**src/rtl/fwd_hazard_ctrl.sv**
```systemverilog
// fwd_hazard_ctrl: EX/MEM destination tracking, registered operand-forward selects, load-use stall and stall counter
module fwd_hazard_ctrl #(
  parameter int XLEN_REG = 5,
  parameter int CNT_W    = 16
) (
  input  logic                clk,
  input  logic                rst_n,
  input  logic                id_valid,
  input  logic [XLEN_REG-1:0] id_rs1,
  input  logic [XLEN_REG-1:0] id_rs2,
  input  logic                id_use_rs1,
  input  logic                id_use_rs2,
  input  logic [XLEN_REG-1:0] id_rd,
  input  logic                id_reg_write,
  input  logic                id_mem_read,
  input  logic                flush,
  output logic [1:0]          fwd_a_sel,
  output logic [1:0]          fwd_b_sel,
  output logic                stall,
  output logic [CNT_W-1:0]    stall_count
);
  logic                ex_valid, ex_reg_write, ex_mem_read;
  logic [XLEN_REG-1:0] ex_rd;
  logic                mem_valid, mem_reg_write, mem_mem_read;
  logic [XLEN_REG-1:0] mem_rd;
  logic                ex_prod, mem_prod, load_ex;
  logic                ex_hit_a, ex_hit_b, mem_hit_a, mem_hit_b;
  logic [1:0]          sel_a, sel_b;
  always_comb begin
    ex_prod   = ex_valid && ex_reg_write && ex_rd != '0;
    mem_prod  = mem_valid && mem_reg_write && mem_rd != '0;
    ex_hit_a  = ex_prod && ex_rd == id_rs1;
    ex_hit_b  = ex_prod && ex_rd == id_rs2;
    mem_hit_a = mem_prod && mem_rd == id_rs1;
    mem_hit_b = mem_prod && mem_rd == id_rs2;
    stall     = id_valid && !flush && ex_mem_read &&
                ((id_use_rs1 && ex_hit_a) || (id_use_rs2 && ex_hit_b));
    load_ex   = id_valid && !flush && !stall;
    sel_a     = !(load_ex && id_use_rs1) ? 2'b00 : ex_hit_a ? 2'b10 : mem_hit_a ? 2'b01 : 2'b00;
    sel_b     = !(load_ex && id_use_rs2) ? 2'b00 : ex_hit_b ? 2'b10 : mem_hit_b ? 2'b01 : 2'b00;
  end
  always_ff @(posedge clk) begin
    if (!rst_n) begin
      ex_valid      <= 1'b0;
      ex_reg_write  <= 1'b0;
      ex_mem_read   <= 1'b0;
      ex_rd         <= '0;
      mem_valid     <= 1'b0;
      mem_reg_write <= 1'b0;
      mem_mem_read  <= 1'b0;
      mem_rd        <= '0;
      fwd_a_sel     <= 2'b00;
      fwd_b_sel     <= 2'b00;
      stall_count   <= '0;
    end else begin
      mem_valid     <= ex_valid;
      mem_reg_write <= ex_reg_write;
      mem_mem_read  <= ex_mem_read;
      mem_rd        <= ex_rd;
      ex_valid      <= load_ex;
      ex_reg_write  <= id_reg_write;
      ex_mem_read   <= id_mem_read;
      ex_rd         <= id_rd;
      fwd_a_sel     <= sel_a;
      fwd_b_sel     <= sel_b;
      if (stall && stall_count != '1) stall_count <= stall_count + 1'b1;
    end
  end
endmodule

```
**config.mk**
```make
export PLATFORM = asap7
export DESIGN_NAME = fwd_hazard_ctrl
export DESIGN_NICKNAME = d
export VERILOG_FILES = /design/src/rtl/fwd_hazard_ctrl.sv
export SDC_FILE = /design/constraint.sdc
export NUM_CORES = 1
export LEC_CHECK = 0
export BUFFER_PORTS_ARGS = -buffer_cell BUFx2_ASAP7_75t_R
export CAP_MARGIN = 5
export CORE_ASPECT_RATIO = 0.5
export CORE_UTILIZATION = 45
export CORNER = TC
export DETAILED_ROUTE_END_ITERATION = 6
export GPL_TIMING_DRIVEN = 0
export HOLD_SLACK_MARGIN = 3.0
export PLACE_DENSITY = 0.69
export SLEW_MARGIN = 20
export SYNTH_ARGS = -nofsm -noshare
export SYNTH_HDL_FRONTEND = slang
export SYNTH_SLANG_ARGS = --single-unit
```
**constraint.sdc**
```tcl
# times in ps, capacitances in fF
create_clock -name clk -period 360 [get_ports clk]
set_clock_uncertainty 20 [all_clocks]
set_input_delay 36 -clock clk [delete_from_list [all_inputs] [get_ports clk]]
set_output_delay 36 -clock clk [all_outputs]
set_load 3 [all_outputs]
```
# --- Word level (Yosys, flattened, before mapping) ---
# Cells that the tools add are included.
word_totals:
  register_bits: 35
  latchBits: 0
  ram_bits: 0
  rom_bits: 0
  inputBits: 23
  mem_count: 0
classes:
  add_sub_neg: 1
  mul: 0
  div_mod_pow: 0
  magnitude_cmp: 0
  n_eq_ne: 5
  shifts: 0
  muxes: 4
  n_bitwise: 3
  n_reduce_logical: 26
ops:
  columns: ["cell", "count"]
  rows:
  - ["equality test 5 bit", 4]
  - ["logical AND 1 bit", 17]
  - ["adder 16 x 1 -> 16 bit (second input constant)", 1]
  - ["inequality test 16 bit (second input constant)", 1]
  - ["nonzero test 5 bit", 2]
  - ["OR reduction 3 bit", 2]
  - ["2-to-1 mux 2 bit", 2]
  - ["AND reduction 2 bit", 2]
  - ["NOT 1 bit", 3]
  - ["logical NOT 1 bit", 2]
  - ["2-to-1 mux 1 bit", 2]
  - ["logical OR 1 bit", 1]

# --- Longest topological paths before layout ---
# Gate-level depths: netlist of the first run.
depth:
  word_depth: 11
  ltp_mapped: 7
  mapped_depth_nobuf: 6

# --- Least setup slack after synthesis of the first run ---
# No wires, ideal clock.
synth_timing:
  kind: "register -> register"
  startpoint: "reg stall_count[0]"
  endpoint: "reg stall_count[1]"
  setup_ps: 6.8
  arrival_ps: 307.7
  path_slack_ps: 25.6
  stages_incl_launch_ff: 8
  n_path_buf: 1
  path_cell_list: "DFFHQNx1 > OR4x2 > OR4x1 > OR3x1 > OA211x2 > BUFx6f > AO21x1 > OA211x2"
synth_via:
  elab_chain_cells: 2
  elab_cells_between_ends: 3
  classes_between: "add/sub: 1; eq/ne: 1; reduce/logical: 1"
synth_lines:
  columns: ["item", "line", "rtl"]
  rows:
  - ["from (decl)", "20", "output logic [CNT_W-1:0] stall_count"]
  - ["from (signal assigned)", "66", "if (stall && stall_count != '1) stall_count <= stall_count + 1'b1;"]
  - ["parallel branches: the longest is 2 deep, another holds adder 16 x 1 -> 16 bit", null, null]
# Parallel ways; which one is timed is not known.
# A chain may end at the register's enable or synchronous reset.

# --- Worst setup path in the final report of the first run ---
layout_timing:
  startpoint: "reg ex_rd[1]"
  endpoint: "out stall"
layout_via:
  elab_chain_cells: 6
  elab_cells_between_ends: 10
  classes_between: "eq/ne: 2; reduce/logical: 8"
layout_lines:
  columns: ["item", "line", "rtl"]
  rows:
  - ["from (decl)", "23", "logic [XLEN_REG-1:0] ex_rd;"]
  - ["from (signal assigned)", "63", "ex_rd <= id_rd;"]
  - ["nonzero test 5 bit", "30", "ex_prod = ex_valid && ex_reg_write && ex_rd != '0;"]
  - ["logical AND 1 bit", "30", null]
  - ["logical AND 1 bit (on tied branches)", "32, 33", null]
  - ["logical AND 1 bit", "37", "((id_use_rs1 && ex_hit_a) || (id_use_rs2 && ex_hit_b));"]
  - ["logical OR 1 bit (*)", "37", null]
  - ["logical AND 1 bit (*)", "36", "stall = id_valid && !flush && ex_mem_read &&"]
  - ["to (decl)", "19", "output logic stall,"]
# Mark *: on every way between the ends. The rest lies on a longest branch, timed or not.

==> results of run 1 <==
==> final cells by class <==
type                    count  area (µm²)
well taps                  38        1.11
multi-input cells         127        14.1
fillers                   289        21.7
flip-flops and latches     35        10.2
repair buffers             70        5.31
plain buffers               4       0.365
inverters                  28        1.22
clock buffers               8       0.816
==> worst min-delay path by stage <==
stage | endpoint | slack [ps] | cells past startpoint
finish | fwd_a_sel[1] | 5 | 3
global placement | ex_rd[0] | 39 | 2
floorplan | ex_mem_read | 22 | 1
CTS | stall_count[15] | 5 | 3
global route | stall_count[15] | 4 | 3
detailed placement | ex_rd[0] | 39 | 2
==> worst max-delay path, stage by stage (launching register included) <==
cell and delay [ps]:
DFFHQNx1 69, XNOR2x2 41, OR5x1 59, NOR3x1 22, OA21x2 30, BUFx6f 19
==> sequential cells by signal, indices dropped and copies added, names as in the netlist <==
| register | flops |
|---|---|
| stall_count | 16 |
| ex_valid | 1 |
| ex_reg_write | 1 |
| mem_reg_write | 1 |
| ex_rd | 5 |
| fwd_a_sel | 2 |
| fwd_b_sel | 2 |
| mem_rd | 5 |
| mem_valid | 1 |
| ex_mem_read | 1 |
==> cell families after synthesis <==
kind of cell,synth area share
AOI/OAI and AO/OA,0.124
xor gates and xnor gates,0.123
buffers and inverters,0.0640
DFF,0.393
and+or+nand+nor,0.296
==> what timing repair did <==
action,in CTS,in global routing
hold endpoints to repair,11,0
setup buffers,1,8
pin swaps,1,6
resized for setup,1,1
hold buffers,18,0
cloned,0,0
endpoints found under the setup margin,1,5
==> metal layers <==
layer,part of all wire,track usage
M7,0,0
M6,0,0
M5,0.040,0.0244
M4,0.075,0.0289
M3,0.47,0.141
M2,0.41,0.149
==> power breakdown <==
group / internal (W) / total [W] / switching [W]
sequential: 0.000116 / 0.000119 / 0.00000256
clock: 0.0000379 / 0.0000760 / 0.0000381
combinational: 0.0000173 / 0.0000276 / 0.0000103
total: 0.000171 / 0.000222 / 0.0000509
==> cell usage after synthesis, drive strengths merged <==
master  count  area, µm²
AOI21       1      0.117
OA31        1      0.219
AND3       13       1.15
OR4         3      0.321
AOI211      2      0.350
XOR2       13       2.08
DFFHQN     35       10.2
OR3        13       1.14
OR5         3      0.350
AND4        5      0.525
NAND2       2      0.175
NOR2       14       1.22
XNOR2       7       1.12
NOR3        4      0.642
OAI21       1      0.117
OR2         2      0.204
INV        28       1.22
AO21        9      0.787
OA21        8      0.816
AND5        7      0.816
AO211       1      0.233
AND2       13       1.14
BUF         5      0.437
OA211       5      0.583
==> through the flow <==
stage | util | area (µm²)
final | 0.604 | 33.1
after global routing | 0.604 | 33.1
after CTS | 0.590 | 32.4
after detailed placement | 0.551 | 30.2
after global placement | 0.551 | 30.2
after floorplan | - | 26.0
==> placed cells by master, fill, tap and decap left out, types with 3 or more instances in the layout <==
cell / n
OA211x2: 5
NOR3x1: 4
BUFx2: 64
DFFHQNx1: 35
INVx1: 28
BUFx3: 9
OR5x1: 3
AND5x1: 7
OR3x1: 13
AND4x1: 4
AND3x1: 12
NOR2x1: 14
XOR2x2: 13
AO21x1: 9
BUFx4: 5
AND2x2: 13
OA21x2: 8
XNOR2x2: 7
==> flow_summary_export.csv, run 1 <==
group,metric,value,unit
run_status,run_status,"finished, final reports clean",
flow_run,cap_violations,0,
routing,initialDrtViolationCount,28,
sta,rsz0062_at_grt,"no",
yosys,postSynthCellCount,195,
routing,vias,1953,
place,place_congestion,0.513,
global_routing,grt_pass1_wl,832,µm
layout,drive_above_1_share,0.496,
pwr,p_leak,30.4,nW
sta,period_share,0.976,
routing,drt.antenna.violating_nets,0,
yosys,synth_cell_types,29,
yosys,synthesis.nets,218,
pwr,finalPower,0.000222,W
routing,wl_m2,209,µm
die,die_h,7.37,µm
global_routing,grt_start_max_net_pins,11,
sta,setup_violations,0,
routing,routed_wl,506,µm
place,dp_cells,276,
yosys,ys_ff_latch,35,
global_routing,grt_pass1_vias,1976,
clocking,cts_tree,"built",
worst_setup_path,critPathMaxFanout,4,
global_routing,grt.total_usage,0.0702,
min_path,hp-class,"input pin to register",
sta,slew_headroom,0.804,
sta,fmax,2840,MHz
routing,wl_m4,38,µm
sta,finalCriticalPeriod,352,ps
routing,post-route-drc-count,0,
global_routing,grt-ovfl-total,0,
worst_setup_path,cp_data_required_time,304,ps
layout,antenna_cells,0,
sta,layout_setup_ws,8.49,ps
die,ioPinCount,44,
worst_setup_path,r2r_cells,7,
worst_setup_path,cp-start-kind,"register",
worst_setup_path,reg2reg_to,"stall_count[4]",
clocking,cts-htree-levels,2,
clocking,path_clk_slew,22,ps
die,coreArea,54.9,µm²
sta,final_hold_viol_count,0,
sta,tns,0,ps
routing,avgViaCountPerCell,6.30,
die,die_w,12.7,µm
place,dp_hpwl,388,µm
sta,holdWs,4.84,ps
yosys,synth-seq-area-share,0.393,
layout,syn_to_final_growth,27.6,%
clocking,numCtsBuffers,5,
routing,route.m3.wl,238,µm
pwr,power.density,6710,mW/mm²
place,io_buffers,43,
worst_setup_path,crit_end,"stall",
worst_setup_path,end_kind,"output port",
die,start_util,0.474,
yosys,yosys_warnings,1,
worst_setup_path,cp-startpoint,"ex_rd[1]",
routing,avgRoutedWirePerCell,1.63,µm
sta,slew_viol_final,0,
clocking,worst_skew_pair.late_latency,56,ps
routing,firstDrtPassIters,4,
clocking,cts_sinks,35,
clocking,root_buffer,"BUFx4",
layout,num-nets-final,294,
place,dp_slack,4.67,ps
yosys,synth.avg_cell_area,0.133,µm²
pwr,worst_ir_drop_vdd,2.68,mV
clocking,cts.path.max_buffers,2,
worst_setup_path,timing.rr.start,"stall_count[1]",
die,dieArea,94.0,µm²
worst_setup_path,r2r_slack,9,ps
min_path,hold_start,"rst_n",
worst_setup_path,path_class,"register to output port",
worst_setup_path,cp_data_arrival_time,296,ps
sta,tightest_slew,62.7,ps
die,row_count,19,
yosys,syn_area,26.0,µm²
layout,fin_cells,310,
Power figures use the tool's default switching activity.
==> run 2: changes to the inputs <==
==> constraint.sdc (replaced) <==
# times in ps, capacitances in fF
create_clock -name clk -period 360 [get_ports clk]
set_clock_uncertainty 20 [all_clocks]
set_input_delay 18 -clock clk [delete_from_list [all_inputs] [get_ports clk]]
set_output_delay 18 -clock clk [all_outputs]
set_load 3 [all_outputs]
==> run 2 against run 1 <==
Total power is 1.2% higher; clock power hardly changed; via count is 2.5% higher; first-iteration DRC count is 7.1% lower; core utilization is 1.7 points higher; critical path depth is 2 higher; non-clock buffer count is 14 higher; hold slack worse by 0.91 ps; final cell count is 4.5% higher; maximum frequency is 0.88% lower; setup slack worse by 3.1 ps; critical path type is now register to register.
==> flow_summary_export.csv, run 2 (synthesis gave the netlist of run 1 again) <==
group,metric,value,unit
worst_setup_path,cp_data_required_time,394,ps
layout,syn_to_final_growth,31.2,%
worst_setup_path,path_cells,"OR4x2, OR4x1, OR3x1, OA211x2, BUFx6f, AO21x1, OA211x2",
layout,ff_latch_area,10.2,µm²
layout,final_common_cell,"BUFx2",
sta,rsz0062_at_grt,"yes",
place,postPlaceCellArea,30.2,µm²
routing,firstDrtPassIters,3,
worst_setup_path,critPathMaxStageDelay,65,ps
die,ioPinCount,44,
layout,layout_common_cells,"BUFx2, DFFHQNx1, INVx1",
layout,multiInputGateArea,14.1,µm²
worst_setup_path,crit_buf_inv,1,
worst_setup_path,worst_path_most_repeated_cell,"OA211x2",
clocking,cts_tree,"built",
routing,drt.antenna.violating_nets,0,
die,dieArea,94.0,µm²
worst_setup_path,cp_data_arrival_time,388,ps
sta,period_share,0.985,
sta,slew_viol_final,0,
clocking,cts.path.max_buffers,2,
worst_setup_path,path_class,"register to register",
min_path,hp-class,"input pin to register",
global_routing,grt_start_max_net_pins,11,
routing,routed_wl,514,µm
clocking,cts-htree-levels,2,
clocking,path_clk_slew,22,ps
layout,antenna_cells,0,
pwr,power.density,6600,mW/mm²
worst_setup_path,critPathMaxFanout,10,
layout,drive_above_1_share,0.521,
sta,fmax,2820,MHz
place,dp_hpwl,388,µm
pwr,worst_ir_drop_vdd,2.71,mV
clocking,root_buffer,"BUFx4",
layout,top_register,"stall_count",
routing,vias,2002,
layout,final_area,34.1,µm²
sta,tightest_slew,62.0,ps
place,io_buffers,43,
place,place_congestion,0.513,
pwr,p_leak,31.3,nW
routing,post-route-drc-count,0,
sta,setup_violations,0,
worst_setup_path,cpLargestDelayFamily,"simple AND/OR/NAND/NOR gates",
die,die_w,12.7,µm
layout,largestRegisters,"stall_count: 16 flops, ex_rd: 5 flops, mem_rd: 5 flops",
layout,num-nets-final,308,
sta,slew_headroom,0.806,
die,row_count,19,
routing,avgViaCountPerCell,6.18,
clocking,numCtsBuffers,5,
worst_setup_path,end_kind,"register",
die,coreArea,54.9,µm²
die,die_h,7.37,µm
flow_run,cap_violations,0,
sta,layout_setup_ws,5.38,ps
worst_setup_path,cp_slowest_cell,"DFFHQNx1",
place,dp_slack,4.67,ps
layout,finish.utilization,0.621,
sta,final_hold_viol_count,0,
global_routing,grt_pass1_wl,849,µm
die,start_util,0.474,
clocking,cts_sinks,35,
layout,nFillCells,281,
clocking,worst_skew_pair.late_latency,55,ps
routing,initialDrtViolationCount,26,
global_routing,grt.total_usage,0.0708,
layout,largest_reg_flops,16,
global_routing,grt-ovfl-total,0,
run_status,run_status,"finished, final reports clean",
global_routing,grt_pass1_vias,2028,
sta,finalCriticalPeriod,355,ps
routing,avgRoutedWirePerCell,1.59,µm
worst_setup_path,cp-start-kind,"register",
sta,holdWs,3.93,ps
==> run 2: through the flow <==
step	total power, W	TNS, ps	instances
after CTS	0.000226	0	316
after global placement	0.000147	0	276
after floorplan	0.000140	0	195
final	0.000225	0	324
after detailed placement	0.000147	0	276
after global routing	0.000231	-1.48	324
==> run 2: final cells by class <==
class,count,share of cell area
tap,38,0.0325
clock buffer,8,0.0240
buffer,4,0.0107
sequential,35,0.299
timing repair buffer,84,0.183
multi-input combinational,127,0.414
inverter,28,0.0359
==> run 2: layer usage <==
layer | track usage | wire length, µm
M3 | 0.145 | 244
M2 | 0.148 | 213
M7 | 0 | 0
M6 | 0 | 0
M5 | 0.0234 | 19
M4 | 0.0289 | 36
==> run 2: worst paths after layout <==
| kind | cells past startpoint | slack, ps | startpoint | end |
|---|---|---|---|---|
| worst min register to register | 1 | 38 | ex_mem_read | fwd_a_sel[1] |
| worst max register to register | 7 | 5 | stall_count[1] | stall_count[2] |
| worst min-delay path | 4 | 4 | rst_n | stall_count[15] |
| worst max-delay path | 7 | 5 | stall_count[1] | stall_count[2] |
==> run 2: worst reg2reg max path: stages, from the launching register on <==
cell and delay (ps):
DFFHQNx1 65, OR4x2 58, OR4x1 44, OR3x1 40
OA211x2 46, BUFx6f 24, AO21x1 22, OA211x2 34
==> run 2: repair_timing <==
item | in CTS | in global routing
gates resized for setup | 1 | 0
hold buffers | 33 | 0
setup buffers | 0 | 8
hold endpoints to repair | 18 | 0
pin swaps | 0 | 3
setup endpoints to repair | 1 | 5
==> run 2: power by group <==
part           internal (W)  switching, W  leakage (nW)
Clock             0.0000379     0.0000383         0.938
Combinational     0.0000191     0.0000108          22.6
Sequential         0.000116    0.00000255          7.76
==> run 3: changes to the inputs <==
--- a/config.mk
+++ b/config.mk
@@ -5,6 +5,7 @@
 export SDC_FILE = /design/constraint.sdc
 export NUM_CORES = 1
 export LEC_CHECK = 0
+export ABC_AREA = 1
 export BUFFER_PORTS_ARGS = -buffer_cell BUFx2_ASAP7_75t_R
 export CAP_MARGIN = 5
 export CORE_ASPECT_RATIO = 0.5
@@ -13,7 +14,7 @@
 export DETAILED_ROUTE_END_ITERATION = 6
 export GPL_TIMING_DRIVEN = 0
 export HOLD_SLACK_MARGIN = 3.0
-export PLACE_DENSITY = 0.69
+export PLACE_DENSITY = 0.68
 export SLEW_MARGIN = 20
 export SYNTH_ARGS = -nofsm -noshare
 export SYNTH_HDL_FRONTEND = slang
==> run 3 against run 2 <==
Wire length decreased by 4.5%; via count is 2.1% lower; count of clock-buffer cells in the layout is the same; hold slack better by 1.7 ps; maximum frequency is 3.3% higher; clock power is 39% higher; first-iteration DRC count is 23% higher; die area increased by 12%; sequential cell count did not move.
==> flow_summary_export.csv, run 3 <==
group,metric,value,unit
worst_setup_path,r2r_cells,10,
routing,firstDrtPassIters,3,
worst_setup_path,timing.rr.start,"ex_rd[4]",
place,place_congestion,0.515,
layout,layout_common_cells,"BUFx2, DFFHQNx1, INVx1",
yosys,ys_top_cells_by_area,"DFFHQNx1, XOR2x2, NAND3x1, NOR2x1, XNOR2x2",
clocking,numCtsBuffers,5,
layout,largestRegisters,"stall_count: 16 flops, ex_rd: 5 flops, mem_rd: 5 flops",
routing,routed_wl,491,µm
die,die_w,13.5,µm
min_path,hold_depth,5,
worst_setup_path,critPathMaxStageDelay,72,ps
pwr,p_int,0.000202,W
sta,slew_viol_final,0,
clocking,path_clk_slew,21,ps
min_path,hp-class,"input pin to register",
worst_setup_path,worst_path_most_repeated_cell,"NAND3x1",
layout,multiInputGateArea,17.7,µm²
sta,setup_violations,0,
routing,route.m3.wl,225,µm
routing,wl_m4,33,µm
die,start_util,0.459,
layout,largest_reg_flops,16,
routing,vias,1960,
die,coreArea,65.2,µm²
yosys,post-synth-top-count-cell,"DFFHQNx1",
run_status,run_status,"finished, final reports clean",
yosys,synth_top_area_share,0.341,
layout,ff_latch_area,10.2,µm²
routing,drt.antenna.violating_nets,0,
worst_setup_path,cp_data_arrival_time,305,ps
pwr,p_sw,0.0000537,W
sta,final_hold_viol_count,0,
yosys,yosys_warnings,1,
layout,final_common_cell,"BUFx2",
layout,antenna_cells,0,
yosys,async_flop_share,0,
clocking,cts_tree,"built",
yosys,synthesis.nets,243,
sta,rsz0062_at_grt,"no",
yosys,synth_cell_types,26,
routing,initialDrtViolationCount,32,
die,ioPinCount,44,
yosys,synth.avg_cell_area,0.136,µm²
yosys,ys_ff_latch,35,
worst_setup_path,path_class,"register to output port",
yosys,synth-seq-area-share,0.341,
routing,avgRoutedWirePerCell,1.42,µm
die,row_count,21,
global_routing,grt.total_usage,0.0622,
pwr,p_comb_frac,0.120,
layout,num-nets-final,325,
worst_setup_path,end_kind,"output port",
place,io_buffers,42,
worst_setup_path,crit_buf_inv,2,
global_routing,grt_start_max_net_pins,12,
yosys,synth_top_cell_by_area,"DFFHQNx1",
sta,period_share,0.953,
worst_setup_path,cp_slowest_cell,"DFFHQNx1",
pwr,finalPower,0.000255,W
global_routing,grt_pass1_vias,1963,
yosys,synth_common_cells,"DFFHQNx1, INVx1, NOR2x1",
worst_setup_path,reg2reg_to,"stall_count[7]",
clocking,cts_sinks,35,
pwr,p_clk_frac,0.415,
yosys,synth_flop_cell,"DFFHQNx1",
worst_setup_path,r2r_slack,21,ps
die,die_h,7.76,µm
worst_setup_path,cpLargestDelayFamily,"flip-flops",
yosys,postSynthCellCount,220,
sta,fmax,2910,MHz
global_routing,grt_pass1_wl,830,µm
min_path,hold_start,"rst_n",
layout,top_register,"stall_count",
sta,finalCriticalPeriod,343,ps
clocking,root_buffer,"BUFx4",
place,dp_hpwl,385,µm
min_path,hold_end,"stall_count[0]",
die,dieArea,105,µm²
pwr,worst_ir_drop_vdd,2.55,mV
sta,slew_headroom,0.747,
routing,avgViaCountPerCell,5.68,
worst_setup_path,cp-start-kind,"register",
worst_setup_path,critPathMaxFanout,10,
global_routing,grt-ovfl-total,0,
clocking,cts.path.max_buffers,2,
worst_setup_path,cp_data_required_time,322,ps
sta,tightest_slew,80.9,ps
layout,syn_to_final_growth,27.0,%
pwr,swShare,0.210,
pwr,p_seq_frac,0.464,
layout,drive_above_1_share,0.472,
yosys,syn_area,29.9,µm²
flow_run,cap_violations,0,
pwr,power.density,6730,mW/mm²
layout,nFillCells,344,
routing,post-route-drc-count,0,
worst_setup_path,cp-startpoint,"ex_rd[4]",
sta,tns,0,ps
routing,wl_m2,212,µm
clocking,cts-htree-levels,2,
pwr,p_leak,34.0,nW
worst_setup_path,path_cells,"XOR2x2, NAND3x1, NOR2x1, NAND3x1, AOI21x1, BUFx6f, BUFx2",
clocking,worst_skew_pair.late_latency,55,ps
==> run 3: per-stage QoR <==
stage | hold WS, ps | std cells | setup slack (ps) | cell area [µm²] | util
finish | 5.66 | 345 | 16.9 | 38.0 | 0.582
detailed placement | 20.7 | 304 | 23.1 | 34.2 | 0.524
CTS | 4.83 | 345 | 10.8 | 38.0 | 0.582
floorplan | 4.05 | 220 | 44.3 | 29.9 | -
global placement | 20.8 | 304 | 25.4 | 34.2 | 0.524
global route | 5.37 | 345 | 4.59 | 38.0 | 0.582
==> run 3: timing repair <==
| action | in CTS | in global routing |
|---|---|---|
| hold endpoints to repair | 22 | 0 |
| setup buffers | 3 | 0 |
| endpoints found under the setup margin | 1 | 1 |
| resized for setup | 1 | 2 |
| pin swaps | 1 | 0 |
| hold buffers | 30 | 0 |
==> run 3: worst max path at each step <==
stage                     end  slack [ps]  cells past startpoint
3_5_place_dp   stall_count[7]          23                      9
4_1_cts                 stall          11                      7
6_report                stall          17                      7
2_1_floorplan  stall_count[7]          44                      9
3_3_place_gp   stall_count[7]          25                      9
5_1_grt                 stall           5                      7
==> run 3: worst register-to-register path, stage delays in order (launching register included) <==
cell and delay [ps]:
DFFHQNx1 72, XOR2x2 39, NAND3x1 15, NOR2x1 20, NAND3x1 22, AOI21x1 22, BUFx3 30, NAND2x2 27
BUFx6f 32, NAND2x1 14, AOI21x1 13
==> run 3: metal layers <==
metal | share of wire | vias up | track usage
M7 | 0 | - | 0
M6 | 0 | 0 | 0
M5 | 0.041 | 0 | 0.0223
M4 | 0.067 | 29 | 0.0237
M3 | 0.46 | 69 | 0.125
M2 | 0.43 | 1014 | 0.133
M1 | - | 848 | -
==> run 3: cells by family after synthesis <==
kind of cell | share of synthesized area
xor gates and xnor gates | 0.161
and+or+nand+nor | 0.332
DFF | 0.341
buffers and inverters | 0.0653
AOI/OAI and AO/OA | 0.101
==> run 3: layout make-up <==
type | count | share of cell area
sequential | 35 | 0.269
multi-input combinational | 147 | 0.467
buffer | 6 | 0.0157
inverter | 32 | 0.0372
clock buffer | 8 | 0.0322
tap | 42 | 0.0322
timing repair buffer | 75 | 0.147
==> run 3: power by group through the flow <==
stage                     combinational, W  clock (W)  sequential (W)
after CTS                        0.0000309   0.000108        0.000119
after floorplan                  0.0000187          0        0.000123
after global routing             0.0000320   0.000111        0.000119
final                            0.0000308   0.000106        0.000119
after global placement           0.0000248          0        0.000123
after detailed placement         0.0000250          0        0.000123
